`src/rtl/regfile_wb.sv`:
```
// ---------------------------------------------------------------------------
// regfile_wb -- 8 x 8-bit register file with a buffered writeback port.
//
// ALU results arrive over a valid/ready handshake into a 2-entry circular
// write queue. The queue drains one entry per cycle into the register array
// unless wr_hold stalls it. Both combinational read ports forward the
// youngest matching queued entry, so a read never returns a stale value.
// Read port 2 (w_rd2) is the operand that the ALU source-B select chooses
// between, alongside the immediate constant.
//
// Optional feature (macro REGFILE_ZERO_REG_EN):
//   defined   -> register 0 reads as 0. Writebacks to address 0 complete the
//                handshake normally but are dropped before entering the queue.
//   undefined -> register 0 is an ordinary register.
//
// Ports:
//   clk           in   rising-edge clock
//   rst_n         in   asynchronous active-low reset
//   wb_valid      in   writeback request present
//   wb_ready      out  queue can accept (pending != 2)
//   wb_addr       in   [ADDR_W] destination register
//   wb_data       in   [DATA_W] value to write
//   wr_hold       in   stalls draining of the queue into the array
//   ra1, ra2      in   [ADDR_W] read addresses
//   w_rd1, w_rd2  out  [DATA_W] combinational read data (with forwarding)
//   commit_valid  out  registered pulse: an entry was written to the array
//   commit_addr   out  [ADDR_W] address of the last commit (holds otherwise)
//   pending       out  [2] number of queued entries (0..2)
// ---------------------------------------------------------------------------
module regfile_wb #(
  parameter int DATA_W = 8,
  parameter int ADDR_W = 3,
  parameter int QDEPTH = 2   // only 2 is supported: pointers are 1 bit wide
) (
  input  logic              clk,
  input  logic              rst_n,
  input  logic              wb_valid,
  output logic              wb_ready,
  input  logic [ADDR_W-1:0] wb_addr,
  input  logic [DATA_W-1:0] wb_data,
  input  logic              wr_hold,
  input  logic [ADDR_W-1:0] ra1,
  input  logic [ADDR_W-1:0] ra2,
  output logic [DATA_W-1:0] w_rd1,
  output logic [DATA_W-1:0] w_rd2,
  output logic              commit_valid,
  output logic [ADDR_W-1:0] commit_addr,
  output logic [1:0]        pending
);

  localparam int         DEPTH  = 2 ** ADDR_W;
  localparam logic [1:0] Q_FULL = 2'(QDEPTH);

  // Register array, kept in flops so that reset clears every entry.
  logic [DATA_W-1:0] r_regs [DEPTH];

  // Write queue storage and control.
  logic [ADDR_W-1:0] r_q_addr [QDEPTH];
  logic [DATA_W-1:0] r_q_data [QDEPTH];
  logic              r_rd_ptr;
  logic              r_wr_ptr;
  logic [1:0]        r_count;

  logic              r_commit_valid;
  logic [ADDR_W-1:0] r_commit_addr;

  logic              w_full;
  logic              w_accept;
  logic              w_enq;
  logic              w_drain;
  logic [ADDR_W-1:0] w_head_addr;
  logic [DATA_W-1:0] w_head_data;
  logic              w_young;
  logic [DATA_W-1:0] w_rd1_c;
  logic [DATA_W-1:0] w_rd2_c;

  // ---------------------------------------------------------------------
  // Handshake and queue control
  // ---------------------------------------------------------------------
  // Readiness depends only on the current count: a full queue refuses even
  // when it drains in the same cycle (no pass-through).
  assign w_full   = (r_count == Q_FULL);
  assign wb_ready = !w_full;
  assign w_accept = wb_valid && !w_full;

`ifdef REGFILE_ZERO_REG_EN
  // Writes to the hardwired zero register finish the handshake but are
  // never stored, so they neither occupy the queue nor commit.
  assign w_enq = w_accept && (wb_addr != '0);
`else
  assign w_enq = w_accept;
`endif

  assign w_drain     = (r_count != 2'd0) && !wr_hold;
  assign w_head_addr = r_q_addr[r_rd_ptr];
  assign w_head_data = r_q_data[r_rd_ptr];

  always_ff @(posedge clk or negedge rst_n) begin
    if (!rst_n) begin
      r_rd_ptr <= 1'b0;
      r_wr_ptr <= 1'b0;
      r_count  <= 2'd0;
      for (int i = 0; i < QDEPTH; i++) begin
        r_q_addr[i] <= '0;
        r_q_data[i] <= '0;
      end
    end else begin
      if (w_enq) begin
        r_q_addr[r_wr_ptr] <= wb_addr;
        r_q_data[r_wr_ptr] <= wb_data;
        r_wr_ptr           <= ~r_wr_ptr;
      end
      if (w_drain) begin
        r_rd_ptr <= ~r_rd_ptr;
      end
      // Enqueue together with drain leaves the count unchanged.
      case ({w_enq, w_drain})
        2'b10:   r_count <= r_count + 2'd1;
        2'b01:   r_count <= r_count - 2'd1;
        default: r_count <= r_count;
      endcase
    end
  end

  // ---------------------------------------------------------------------
  // Register array write (drain of the queue head)
  // ---------------------------------------------------------------------
  always_ff @(posedge clk or negedge rst_n) begin
    if (!rst_n) begin
      for (int i = 0; i < DEPTH; i++) begin
        r_regs[i] <= '0;
      end
    end else if (w_drain) begin
      r_regs[w_head_addr] <= w_head_data;
    end
  end

  // Commit report: a one-cycle pulse; the address keeps its last value.
  always_ff @(posedge clk or negedge rst_n) begin
    if (!rst_n) begin
      r_commit_valid <= 1'b0;
      r_commit_addr  <= '0;
    end else begin
      r_commit_valid <= w_drain;
      if (w_drain) begin
        r_commit_addr <= w_head_addr;
      end
    end
  end

  assign commit_valid = r_commit_valid;
  assign commit_addr  = r_commit_addr;
  assign pending      = r_count;

  // ---------------------------------------------------------------------
  // Read ports with forwarding
  // ---------------------------------------------------------------------
  // The most recently written slot is always the one just behind the write
  // pointer. With one entry queued it coincides with the head, with two it
  // is the slot after the head. The head (older) is checked first so that
  // the younger match overrides it.
  assign w_young = ~r_wr_ptr;

  always_comb begin
    w_rd1_c = r_regs[ra1];
    if ((r_count != 2'd0) && (r_q_addr[r_rd_ptr] == ra1)) begin
      w_rd1_c = r_q_data[r_rd_ptr];
    end
    if ((r_count != 2'd0) && (r_q_addr[w_young] == ra1)) begin
      w_rd1_c = r_q_data[w_young];
    end
`ifdef REGFILE_ZERO_REG_EN
    if (ra1 == '0) begin
      w_rd1_c = '0;
    end
`endif
  end

  always_comb begin
    w_rd2_c = r_regs[ra2];
    if ((r_count != 2'd0) && (r_q_addr[r_rd_ptr] == ra2)) begin
      w_rd2_c = r_q_data[r_rd_ptr];
    end
    if ((r_count != 2'd0) && (r_q_addr[w_young] == ra2)) begin
      w_rd2_c = r_q_data[w_young];
    end
`ifdef REGFILE_ZERO_REG_EN
    if (ra2 == '0) begin
      w_rd2_c = '0;
    end
`endif
  end

  assign w_rd1 = w_rd1_c;
  assign w_rd2 = w_rd2_c;

endmodule

```
`config.mk`:
```
export PLATFORM = ihp-sg13g2
export DESIGN_NAME = regfile_wb
export DESIGN_NICKNAME = d
export VERILOG_FILES = /design/src/rtl/regfile_wb.sv
export SDC_FILE = /design/constraint.sdc
export NUM_CORES = 1
export LEC_CHECK = 0
export ABC_CLOCK_PERIOD_IN_PS = 1700
export BUFFER_PORTS_ARGS = -buffer_cell sg13g2_buf_2
export CAP_MARGIN = 20
export CORE_UTILIZATION = 45
export CTS_CLUSTER_DIAMETER = 40
export CTS_CLUSTER_SIZE = 5
export DETAILED_ROUTE_END_ITERATION = 8
export PLACE_DENSITY = 0.68
export SLEW_MARGIN = 40
export SYNTH_ARGS = -nofsm -noshare
export SYNTH_HDL_FRONTEND = slang
export SYNTH_SLANG_ARGS = --single-unit
```
`constraint.sdc`:
```
create_clock -name clk -period 1.7 [get_ports clk]
set_clock_uncertainty 0.15 [all_clocks]
set_input_delay 0.17 -clock clk [delete_from_list [all_inputs] [get_ports clk]]
set_output_delay 0.17 -clock clk [all_outputs]
set_load 0.01 [all_outputs]
```
# Word level (Yosys, flattened, before mapping)

Cells that the tools add are included.

Add/sub/neg operators: 2
$lt $le $gt $ge: 8
Eq/ne operators: 7
Mux-type cells: 32
Bitwise operators: 8
Reduce and logical (&&, ||, !) cells: 12

Operators with widths:

| kind                  | count |
|---|---|
| $mux W8               | 16 |
| $bwmux W64            | 1 |
| $bmux W8 S3           | 2 |
| $demux W8 S3          | 1 |
| $mux W3               | 7 |
| $bwmux W16            | 1 |
| $eq A3 B3 Y1          | 4 |
| $ge A4 B4 Y1 const B  | 3 |
| $not A3 Y4            | 3 |
| $demux W8 S1          | 1 |
| $logic_and A1 B1 Y1   | 8 |
| $bwmux W6             | 1 |
| $ge A2 B2 Y1 const B  | 3 |
| $not A1 Y2            | 3 |
| $eq A2 B2 Y1 const B  | 2 |
| $lt A4 B1 Y1 const B  | 1 |
| $pmux W2 S2           | 1 |
| $reduce_bool A2 Y1    | 2 |
| $demux W3 S1          | 1 |
| $add A2 B1 Y2 const B | 1 |
| $eq A2 B1 Y1 const B  | 1 |
| $logic_not A1 Y1      | 2 |
| $lt A2 B1 Y1 const B  | 1 |
| $not A1 Y1            | 2 |
| $sub A2 B1 Y2 const B | 1 |

Register bits after elaboration: 94
Bits of input ports: 21
Output and inout bits: 23

# Depth between registers and ports, before layout

Gate-level depths: netlist of run 1.

Depth after elaboration: 10
Gate-level depth with buffers: 7
Gate-level depth less buffers: 5

# Worst setup path after synthesis of run 1

OpenSTA, ideal clock, no wires.

Path kind: register to output
Start point: register r_rd_ptr
End point: output port w_rd2[0]
Data arrival time: 1.083 ns
Data required time: 1.380 ns
Setup slack: 0.297 ns
Cell stages (with the launch flop): 8
Cells stage by stage: dfrbpq_1 -> buf_8 -> mux2_2 -> xnor2_1 -> nand4_1 -> buf_4 -> mux2_1 -> mux2_1

Longest elaborated chain between the ends: 8
Elaborated cells on any way between the ends: 11
Those cells by class: 1 x eq/ne; 8 x mux; 1 x bitwise; 1 x reduce/logical

RTL lines:

| what                                       | RTL line | source |
|---|---|---|
| start, declared                            | 60       | `logic r_rd_ptr;` |
| start signal, assigned                     | 114      | `r_rd_ptr <= ~r_rd_ptr;` |
| $not A1 Y2 (not written as such) *         | 181, 182 |  |
| $mux W3 (not written as such) (3 in a row) | 181      | `if ((r_count != 2'd0) && (r_q_addr[r_rd_ptr] == ra2)) begin` |
| $eq A3 B3 Y1                               | 181      |  |
| $logic_and A1 B1 Y1                        | 181      |  |
| $mux W8 *                                  | 181      |  |
| $mux W8 *                                  | 184      | `if ((r_count != 2'd0) && (r_q_addr[w_young] == ra2)) begin` |
| end, declared                              | 45       | `output logic [DATA_W-1:0] w_rd2,` |

Mark *: on every way between the ends. The rest lies on a longest branch, timed or not. The select of a mux whose other input is x is not followed.

# Worst setup path after layout of run 1

Start point: register r_rd_ptr
End point: output port w_rd2[7]

Same word-level chain as after synthesis.

==> results.sh, run 1 <==
export IMPL_syn_inst=376
export IMPL_dr_total_vias=3294
export IMPL_drive_gt1_share_pct=19.5
export IMPL_peakVddDrop_mv=8.92
export IMPL_core_um2=21000
export IMPL_htreeDepth=4
export IMPL_wl_metal4_um=209
export IMPL_grt_max_degree=17
export IMPL_cts_root_buf="buf_8"
export IMPL_holdWs_ns=0.156
export IMPL_synthMuxAreaShare_pct=42.0
export IMPL_setup_tns_ns=-1.35
export IMPL_worstPathCellList="mux2_2, xnor2_1, nand4_1, buf_4, mux2_1, mux2_1, buf_2"
export IMPL_synth_main_ff_cell="dfrbpq_1"
export IMPL_setup_ws_ns=-0.117
export IMPL_cap_violations=0
export IMPL_die_x_um=181
export IMPL_synthTopCellsByCount="mux2_1 (155), dfrbpq_1 (94), mux4_1 (32), buf_2 (14), xnor2_1 (13)"
export IMPL_avgRoutedWirePerCell_um=38.6
export IMPL_dr_wl_metal3_mm=7.88
export IMPL_startpoint_type="flip-flop"
export IMPL_slew_violations=0
export IMPL_arrival_ns=1.50
export IMPL_grt_overflow_total=0
export IMPL_finalHoldViolCount=0
export IMPL_netlist_area_um2=9650
export IMPL_grt_pass1_vias=3689
export IMPL_critPathKind="reg2out"
export IMPL_drtAntennaViolNets=0
export IMPL_die_area_um2=32900
export IMPL_cts_sinks=94
export IMPL_netlist_top_cells_area="dfrbpq_1 (48%), mux2_1 (29%), mux4_1 (13%), xnor2_1 (2.0%), buf_4 (1.5%)"
export IMPL_via_per_inst=6.98
export IMPL_antennaDiodeCount=0
export IMPL_rsz0062_at_grt="yes"
export IMPL_setup_viol=16
export IMPL_cts_made_buffers=17
export IMPL_nets=493
export IMPL_place_gp_congestion=0.472
export IMPL_syn_avg_cell_area_um2=25.7
export IMPL_clock_latency_ns=0.29
export IMPL_nWellTaps=0
export IMPL_drc=0
export IMPL_antenna_found_initial=0
export IMPL_yosysMostFrequentCell="mux2_1"
export IMPL_cts_tree="done"
export IMPL_total_power_mw=10.8
export IMPL_p_leak_nw=706
export IMPL_worstMarginPinSlew_ns=0.292
export IMPL_critPathSlowestCell="dfrbpq_2"
export IMPL_synth_top_cell_area_share_pct=47.7
export IMPL_final_util_pct=53.2
export IMPL_powerDensity_nw_per_um2=966
export IMPL_timing_fmax_mhz=550
export IMPL_area_delta_synth_final_pct=15.5
export IMPL_chipHeight_um=181
export IMPL_synth_nets=397
export IMPL_failed_checks="max-fanout violations, negative setup slack"
export IMPL_synth_comb_area_leader="multiplexers"
export IMPL_post_route_min_period_ns=1.82
export IMPL_crit_path_end_kind="primary output"
export IMPL_status="complete, but fails checks"
export IMPL_ctsLongestPathBuffers=2
export IMPL_synth_simple_area_share_pct=2.88
export IMPL_portBuffers=43
export IMPL_period_share_pct=107
export IMPL_nFillCells=1074
export IMPL_drtIter0Drc=166
export IMPL_slew_headroom_pct=88.3
export IMPL_initial_core_util_pct=46.0
export IMPL_clkTransAtPathRegs_ns=0.03
export IMPL_rows=38
export IMPL_detailed_place_hpwl_mm=13.1
export IMPL_ys_types=24
export IMPL_io_pins=44
export IMPL_synth_seq_cells=94
export IMPL_synth_compound_area_share_pct=0.677
export IMPL_metal2Wirelength_mm=10.2
export IMPL_yosysWarnings=1
export IMPL_hold_class="reg2reg"
export IMPL_cp_common_cell="mux2_1"
export IMPL_wl_mm=18.2
export IMPL_synth_xor_area_share_pct=2.11
export IMPL_grt_pass1_wl_mm=27.8
export IMPL_yosys_area_top_type="dfrbpq_1"
export IMPL_dr_pass1_iters=4
export IMPL_drv_fanout=1
export IMPL_crit_fanout=8
export IMPL_required_ns=1.38
export IMPL_rrSetupSlack_ns=0.15
export IMPL_grtUsageTotal_pct=7.69
export IMPL_critPathMaxStageDelay_ns=0.22
export IMPL_seq_area_frac_synth_pct=47.7
==> placed cells by master (no fill, tap or decap), types with 5 or more instances in the layout <==
cell type / instances
mux2_1: 155
dfrbpq_1: 92
buf_2: 61
buf_1: 33
mux4_1: 32
buf_16: 16
dlygate4sd3_1: 14
xnor2_1: 13
nor2_1: 8
inv_1: 5
nand3_1: 5
buf_4: 5
==> per-layer routing <==
metal / global-route usage, % / share of wire (%) / up-vias
Metal1: - / - / 1696
Metal2: 19.7 / 56 / 1566
Metal3: 12.0 / 43 / 32
Metal4: 0 / 1.1 / 0
Metal5: 0 / 0 / -
==> sequential cells by signal, indices dropped and copies added, names as in the netlist <==
register,cells
r_regs,64
r_q_addr,6
r_wr_ptr,1
r_q_data,16
commit_addr,3
pending,2
r_rd_ptr,1
commit_valid,1
==> final timing paths <==
| kind | end | depth (start not counted) | start |
|---|---|---|---|
| setup / recovery | w_rd2[7] | 7 | r_rd_ptr$_DFFE_PN0P_ |
| hold / removal | commit_addr[0]$_DFFE_PN0P_ | 2 | commit_addr[0]$_DFFE_PN0P_ |
| setup reg to reg | r_regs[7]$_DFFE_PN0P_ | 7 | r_rd_ptr$_DFFE_PN0P_ |
| hold reg to reg | commit_addr[0]$_DFFE_PN0P_ | 2 | commit_addr[0]$_DFFE_PN0P_ |
| max in group asynchronous | r_regs[58]$_DFFE_PN0P_ | 4 | rst_n |
| min in group asynchronous | r_regs[60]$_DFFE_PN0P_ | 2 | rst_n |
==> layout make-up <==
cell class                      count  area, um2  share of cell area, %
Inverter                            3       16.3                  0.146
Sequential cell                    94       4610                   41.3
Multi-Input combinational cell    240       4600                   41.2
Timing Repair Buffer              116       1160                   10.4
Clock inverter                      2       10.9                 0.0977
Clock buffer                       17        749                   6.72
==> cells by family (layout without fill, tap and decap cells) <==
logic type             count (synthesis)  count (layout)
AO/OA/AOI/OAI                          7               7
multiplexers                         188             188
XOR/XNOR                              14              14
AND/OR/NAND/NOR                       31              31
buffers and inverters                 42             138
flip-flops                            94              94
==> worst max-delay path, delay by kind of cell (launching register included) <==
| kind | cells | cell delay [ns] |
|---|---|---|
| mux | 3 | 0.50 |
| simple gates | 1 | 0.14 |
| buf+inv | 2 | 0.25 |
| flops | 1 | 0.22 |
| xor+xnor | 1 | 0.10 |
==> power breakdown <==
part           internal [mW]  switching, mW
Clock                   1.41          0.671
Sequential              4.46          0.529
Combinational           2.16           1.53
Total                   8.03           2.73
==> metrics by stage <==
stage               instance area [um2]  std cells  setup WS [ns]
CTS                               11100        471        -0.0974
detailed placement                10100        433         0.0724
global route                      11100        472         -0.217
floorplan                          9650        376          0.297
global placement                  10100        433          0.113
finish                            11100        472         -0.117
==> timing repair <==
action,in CTS,in global routing
setup buffers,5,1
hold endpoints to repair,29,0
pin swaps,2,1
setup endpoints to repair,16,16
hold buffers,14,0
resized for setup,5,1
No activity file was read; power rests on OpenSTA's default activity.
==> inputs of run 2 (changes only) <==
--- a/config.mk
+++ b/config.mk
@@ -8,11 +8,13 @@
 export ABC_CLOCK_PERIOD_IN_PS = 1700
 export BUFFER_PORTS_ARGS = -buffer_cell sg13g2_buf_2
 export CAP_MARGIN = 20
+export CORE_MARGIN = 17
 export CORE_UTILIZATION = 45
 export CTS_CLUSTER_DIAMETER = 40
 export CTS_CLUSTER_SIZE = 5
 export DETAILED_ROUTE_END_ITERATION = 8
 export PLACE_DENSITY = 0.68
+export SKIP_LAST_GASP = 1
 export SLEW_MARGIN = 40
 export SYNTH_ARGS = -nofsm -noshare
 export SYNTH_HDL_FRONTEND = slang
==> run 2 against run 1 <==
  * The flow still finishes with violations (max-fanout violations, negative setup slack)
  * Utilization is 0.15 points lower
  * Combinational power down 2%
  * Sequential cell count stayed put
  * Sequential power about the same
  * Design area down 0.28%
  * Power down 1.1%
  * Highest routed layer unchanged
==> results.sh, run 2 (synthesis results as in run 1) <==
export IMPL_failed_checks="max-fanout violations, negative setup slack"
export IMPL_die_area_um2=32600
export IMPL_nWellTaps=0
export IMPL_layout_common_cells="mux2_1 (153), dfrbpq_1 (92), buf_2 (63), mux4_1 (32), buf_1 (29)"
export IMPL_setup_tns_ns=-0.528
export IMPL_clkTransAtPathRegs_ns=0.03
export IMPL_fin_cells=469
export IMPL_reg2reg_to="r_regs[9]$_DFFE_PN0P_"
export IMPL_cts_sinks=94
export IMPL_worstMarginPinSlew_ns=0.247
export IMPL_drc=0
export IMPL_avgRoutedWirePerCell_um=36.1
export IMPL_fin_area_um2=11100
export IMPL_chipHeight_um=180
export IMPL_portBuffers=43
export IMPL_detailed_place_hpwl_mm=12.7
export IMPL_antenna_found_initial=0
export IMPL_grt_overflow_total=0
export IMPL_slew_violations=0
export IMPL_cts_root_buf="buf_8"
export IMPL_cap_violations=0
export IMPL_final_common_cell="mux2_1"
export IMPL_r2r_start="r_rd_ptr$_DFFE_PN0P_"
export IMPL_postPlaceCellArea_um2=10100
export IMPL_largest_reg_flops=64
export IMPL_rrSetupSlack_ns=0.17
export IMPL_grtUsageTotal_pct=7.19
export IMPL_dr_pass1_iters=4
export IMPL_rows=38
export IMPL_crit_fanout=8
export IMPL_grt_pass1_wl_mm=26.4
export IMPL_rsz0062_at_grt="yes"
export IMPL_reg_largest_list="r_regs (64), r_q_data (16), r_q_addr (6)"
export IMPL_io_pins=44
export IMPL_hold_class="reg2reg"
export IMPL_setup_viol=16
export IMPL_final_util_pct=53.0
export IMPL_startpoint_type="flip-flop"
export IMPL_antennaDiodeCount=0
export IMPL_clock_latency_ns=0.30
export IMPL_holdWs_ns=0.151
export IMPL_period_share_pct=103
export IMPL_critPathLaunch="r_rd_ptr$_DFFE_PN0P_"
export IMPL_cts_made_buffers=17
export IMPL_drtAntennaViolNets=0
export IMPL_ctsLongestPathBuffers=2
export IMPL_ff2ff_path_depth=6
export IMPL_setup_ws_ns=-0.0531
export IMPL_wl_mm=16.9
export IMPL_core_um2=21000
export IMPL_drtIter0Drc=198
export IMPL_status="complete, but fails checks"
export IMPL_place_gp_congestion=0.467
export IMPL_initial_core_util_pct=46.0
export IMPL_cts_tree="done"
export IMPL_nets=490
export IMPL_htreeDepth=4
export IMPL_drv_fanout=1
export IMPL_crit_end="w_rd1[5]"
export IMPL_regMostFlops="r_regs"
export IMPL_die_x_um=180
export IMPL_critPathKind="reg2out"
export IMPL_finalHoldViolCount=0
export IMPL_p_leak_nw=706
export IMPL_crit_path_end_kind="primary output"
export IMPL_powerDensity_nw_per_um2=958
export IMPL_slew_headroom_pct=90.1
export IMPL_arrival_ns=1.43
export IMPL_required_ns=1.38
export IMPL_post_route_min_period_ns=1.75
export IMPL_via_per_inst=6.91
export IMPL_dr_total_vias=3242
export IMPL_drive_gt1_share_pct=20.3
export IMPL_grt_max_degree=17
export IMPL_area_delta_synth_final_pct=15.2
export IMPL_dp_cells=431
export IMPL_min_path_cells=2
export IMPL_grt_pass1_vias=3629
export IMPL_timing_fmax_mhz=570
export IMPL_peakVddDrop_mv=7.65
-- run 2: timing repair --
action                                  4_1_cts  5_1_grt
gates resized for setup                       8        1
hold endpoints to repair                     29        0
pin swaps                                     2        0
endpoints found under the setup margin       16       17
hold buffers                                 14        0
setup buffers                                 5        0
-- run 2: worst min-delay path by stage --
stage                                          start                          to  slack (ns)
after floorplan                                rst_n  commit_addr[0]$_DFFE_PN0P_        0.12
after global placement    commit_addr[0]$_DFFE_PN0P_  commit_addr[0]$_DFFE_PN0P_        0.14
after detailed placement  commit_addr[0]$_DFFE_PN0P_  commit_addr[0]$_DFFE_PN0P_        0.15
after CTS                 commit_addr[0]$_DFFE_PN0P_  commit_addr[0]$_DFFE_PN0P_        0.15
after global routing      commit_addr[0]$_DFFE_PN0P_  commit_addr[0]$_DFFE_PN0P_        0.18
final                     commit_addr[0]$_DFFE_PN0P_  commit_addr[0]$_DFFE_PN0P_        0.15
-- run 2: final cells by class --
class                      instances  area, um2
fill                            1079       9840
sequential                        94       4610
multi-input combinational        240       4600
timing repair buffer             113       1130
clock buffer                      17        749
inverter                           3       16.3
clock inverter                     2       10.9
-- run 2: stage by stage --
stage | power (mW) | worst slack [ns]
after global routing | 11.2 | -0.185
after floorplan | 7.58 | 0.297
after detailed placement | 8.53 | 0.0898
after CTS | 10.7 | -0.0715
final | 10.6 | -0.0531
after global placement | 8.45 | 0.151
-- run 2: critical path: stages (launching register included) --
cell and delay, ns:
dfrbpq_2 0.21, mux2_2 0.21, xnor2_1 0.09, nand4_1 0.13, buf_4 0.14, mux2_1 0.13
mux2_1 0.12, buf_2 0.09
-- run 2: where the power goes --
part | total, mW | switching, mW | internal (mW)
logic | 3.61 | 1.46 | 2.15
registers | 4.97 | 0.515 | 4.46
clock network | 2.07 | 0.656 | 1.41
-- run 2: routing by layer --
layer / routed length (um) / GRT usage, %
Metal5: 0 / 0
Metal4: 235 / 0
Metal3: 7580 / 11.5
Metal2: 9100 / 18.0
==> inputs of run 3 (changes only) <==
--- a/config.mk
+++ b/config.mk
@@ -13,7 +13,6 @@
 export CTS_CLUSTER_DIAMETER = 40
 export CTS_CLUSTER_SIZE = 5
 export DETAILED_ROUTE_END_ITERATION = 8
-export PLACE_DENSITY = 0.68
 export SKIP_LAST_GASP = 1
 export SLEW_MARGIN = 40
 export SYNTH_ARGS = -nofsm -noshare
==> run 3 against run 2 <==
  * The flow still finishes with violations (max-fanout violations, negative setup slack)
  * First-iteration DRC count up 0.51%
  * Worst hold slack gained 0.0051 ns
  * Wire length rose by 5.2%
  * Sequential cell count did not move
  * Clock-buffer cell count is the same
  * Power increased by 0.65%
  * Sequential power hardly changed
==> results.sh, run 3 (synthesis results as in run 1) <==
export IMPL_status="complete, but fails checks"
export IMPL_failed_checks="max-fanout violations, negative setup slack"
export IMPL_timing_fmax_mhz=558
export IMPL_holdWs_ns=0.156
export IMPL_total_power_mw=10.7
export IMPL_grt_pass1_wl_mm=27.3
export IMPL_die_x_um=180
export IMPL_rows=38
export IMPL_largest_reg_flops=64
export IMPL_core_um2=21000
export IMPL_required_ns=1.38
export IMPL_power_share_sequential_pct=46.4
export IMPL_die_area_um2=32600
export IMPL_nets=498
export IMPL_dr_pass1_iters=4
export IMPL_slew_headroom_pct=88.9
export IMPL_drc=0
export IMPL_detailed_place_hpwl_mm=13.2
export IMPL_p_sw_mw=2.68
export IMPL_multiInputGateArea_um2=4600
export IMPL_powerDensity_nw_per_um2=959
export IMPL_portBuffers=43
export IMPL_hp_start="commit_addr[1]$_DFFE_PN0P_"
export IMPL_postPlaceCellArea_um2=10100
export IMPL_setup_ws_ns=-0.0936
export IMPL_grt_max_degree=17
export IMPL_setup_tns_ns=-1.25
export IMPL_final_common_cell="mux2_1"
export IMPL_r2r_start="r_rd_ptr$_DFFE_PN0P_"
export IMPL_worstMarginPinSlew_ns=0.278
export IMPL_min_path_cells=2
export IMPL_antenna_found_initial=0
export IMPL_crit_fanout=7
export IMPL_area_delta_synth_final_pct=15.9
export IMPL_setup_viol=16
export IMPL_antennaDiodeCount=0
export IMPL_regMostFlops="r_regs"
export IMPL_rsz0062_at_grt="yes"
export IMPL_fin_area_um2=11200
export IMPL_intPower_mw=8.04
export IMPL_drtIter0Drc=199
export IMPL_via_per_inst=7.00
export IMPL_nWellTaps=0
export IMPL_post_place_ws_ns=0.112
export IMPL_layout_common_cells="mux2_1 (153), dfrbpq_1 (92), buf_2 (56), buf_1 (43), mux4_1 (32)"
export IMPL_ctsLongestPathBuffers=2
export IMPL_ff2ff_path_depth=7
export IMPL_crit_path_end_kind="primary output"
export IMPL_regArea_um2=4610
export IMPL_grt_overflow_total=0
export IMPL_avgRoutedWirePerCell_um=37.3
export IMPL_cts_root_buf="buf_8"
export IMPL_clock_latency_ns=0.30
export IMPL_arrival_ns=1.47
export IMPL_grtUsageTotal_pct=7.50
export IMPL_initial_core_util_pct=46.0
export IMPL_cts_tree="done"
export IMPL_wl_mm=17.8
export IMPL_rrSetupSlack_ns=0.20
export IMPL_post_route_min_period_ns=1.79
export IMPL_dr_total_vias=3341
export IMPL_p_clk_share_pct=19.4
export IMPL_reg_largest_list="r_regs (64), r_q_data (16), r_q_addr (6)"
export IMPL_htreeDepth=4
export IMPL_reg2reg_to="r_regs[38]$_DFFE_PN0P_"
export IMPL_hold_path_end="commit_addr[1]$_DFFE_PN0P_"
export IMPL_cts_sinks=94
export IMPL_p_comb_share_pct=34.1
export IMPL_drtAntennaViolNets=0
export IMPL_critPathLaunch="r_rd_ptr$_DFFE_PN0P_"
export IMPL_peakVddDrop_mv=7.11
export IMPL_slew_violations=0
export IMPL_drv_fanout=1
export IMPL_grt_pass1_vias=3722
export IMPL_period_share_pct=106
export IMPL_finalHoldViolCount=0
export IMPL_chipHeight_um=180
export IMPL_io_pins=44
export IMPL_cap_violations=0
export IMPL_sw_frac_of_total_pct=25.0
export IMPL_critPathKind="reg2out"
export IMPL_clkTransAtPathRegs_ns=0.03
export IMPL_drive_gt1_share_pct=18.7
export IMPL_cts_made_buffers=17
export IMPL_p_leak_nw=705
export IMPL_nFillCells=1075
export IMPL_place_gp_congestion=0.482
export IMPL_startpoint_type="flip-flop"
export IMPL_hold_class="reg2reg"
-- run 3: cell type report --
class	instances	share of cell area, %
flip-flops and latches	94	41.2
multi-input cells	240	41.2
repair buffers	121	10.7
clock buffers	17	6.70
inverters	3	0.146
clock inverters	2	0.0974
-- run 3: metrics by stage --
| stage | instances | util [%] |
|---|---|---|
| 2_1_floorplan | 376 | - |
| 3_3_place_gp | 437 | 48.3 |
| 3_5_place_dp | 437 | 48.3 |
| 4_1_cts | 475 | 53.3 |
| 5_1_grt | 477 | 53.3 |
| 6_report | 477 | 53.3 |
-- run 3: worst max path at each step --
stage          endpoint  depth (start not counted)
2_1_floorplan  w_rd2[0]                          7
3_3_place_gp   w_rd2[2]                          7
3_5_place_dp   w_rd2[6]                          7
4_1_cts        w_rd2[6]                          7
5_1_grt        w_rd1[2]                          7
6_report       w_rd2[6]                          7
-- run 3: routing by layer --
metal,wire [um],GRT usage [%],vias up
Metal3,8520,12.5,41
Metal4,350,0.220,0
Metal2,8930,17.9,1593
Metal1,-,-,1707
Metal5,0,0,-
-- run 3: power groups by stage --
stage	Combinational [mW]	Sequential, mW	Clock [mW]
detailed placement	3.60	4.99	0
finish	3.66	4.97	2.08
global route	3.98	5.08	2.18
global placement	3.54	4.97	0
CTS	3.68	4.98	2.10
floorplan	2.77	4.81	0
-- run 3: repair_timing --
action / CTS / global route
hold endpoints to repair: 30 / 0
pin swaps: 3 / 0
hold buffers: 14 / 0
resized for setup: 4 / 0
setup endpoints to repair: 16 / 16
setup buffers: 5 / 2
-- run 3: worst max-delay path: stages, from the launching register on --
cell,delay [ns]
dfrbpq_2,0.21
mux2_2,0.21
xnor2_1,0.09
nand4_1,0.18
buf_4,0.15
mux2_1,0.13
mux2_1,0.12
buf_2,0.09
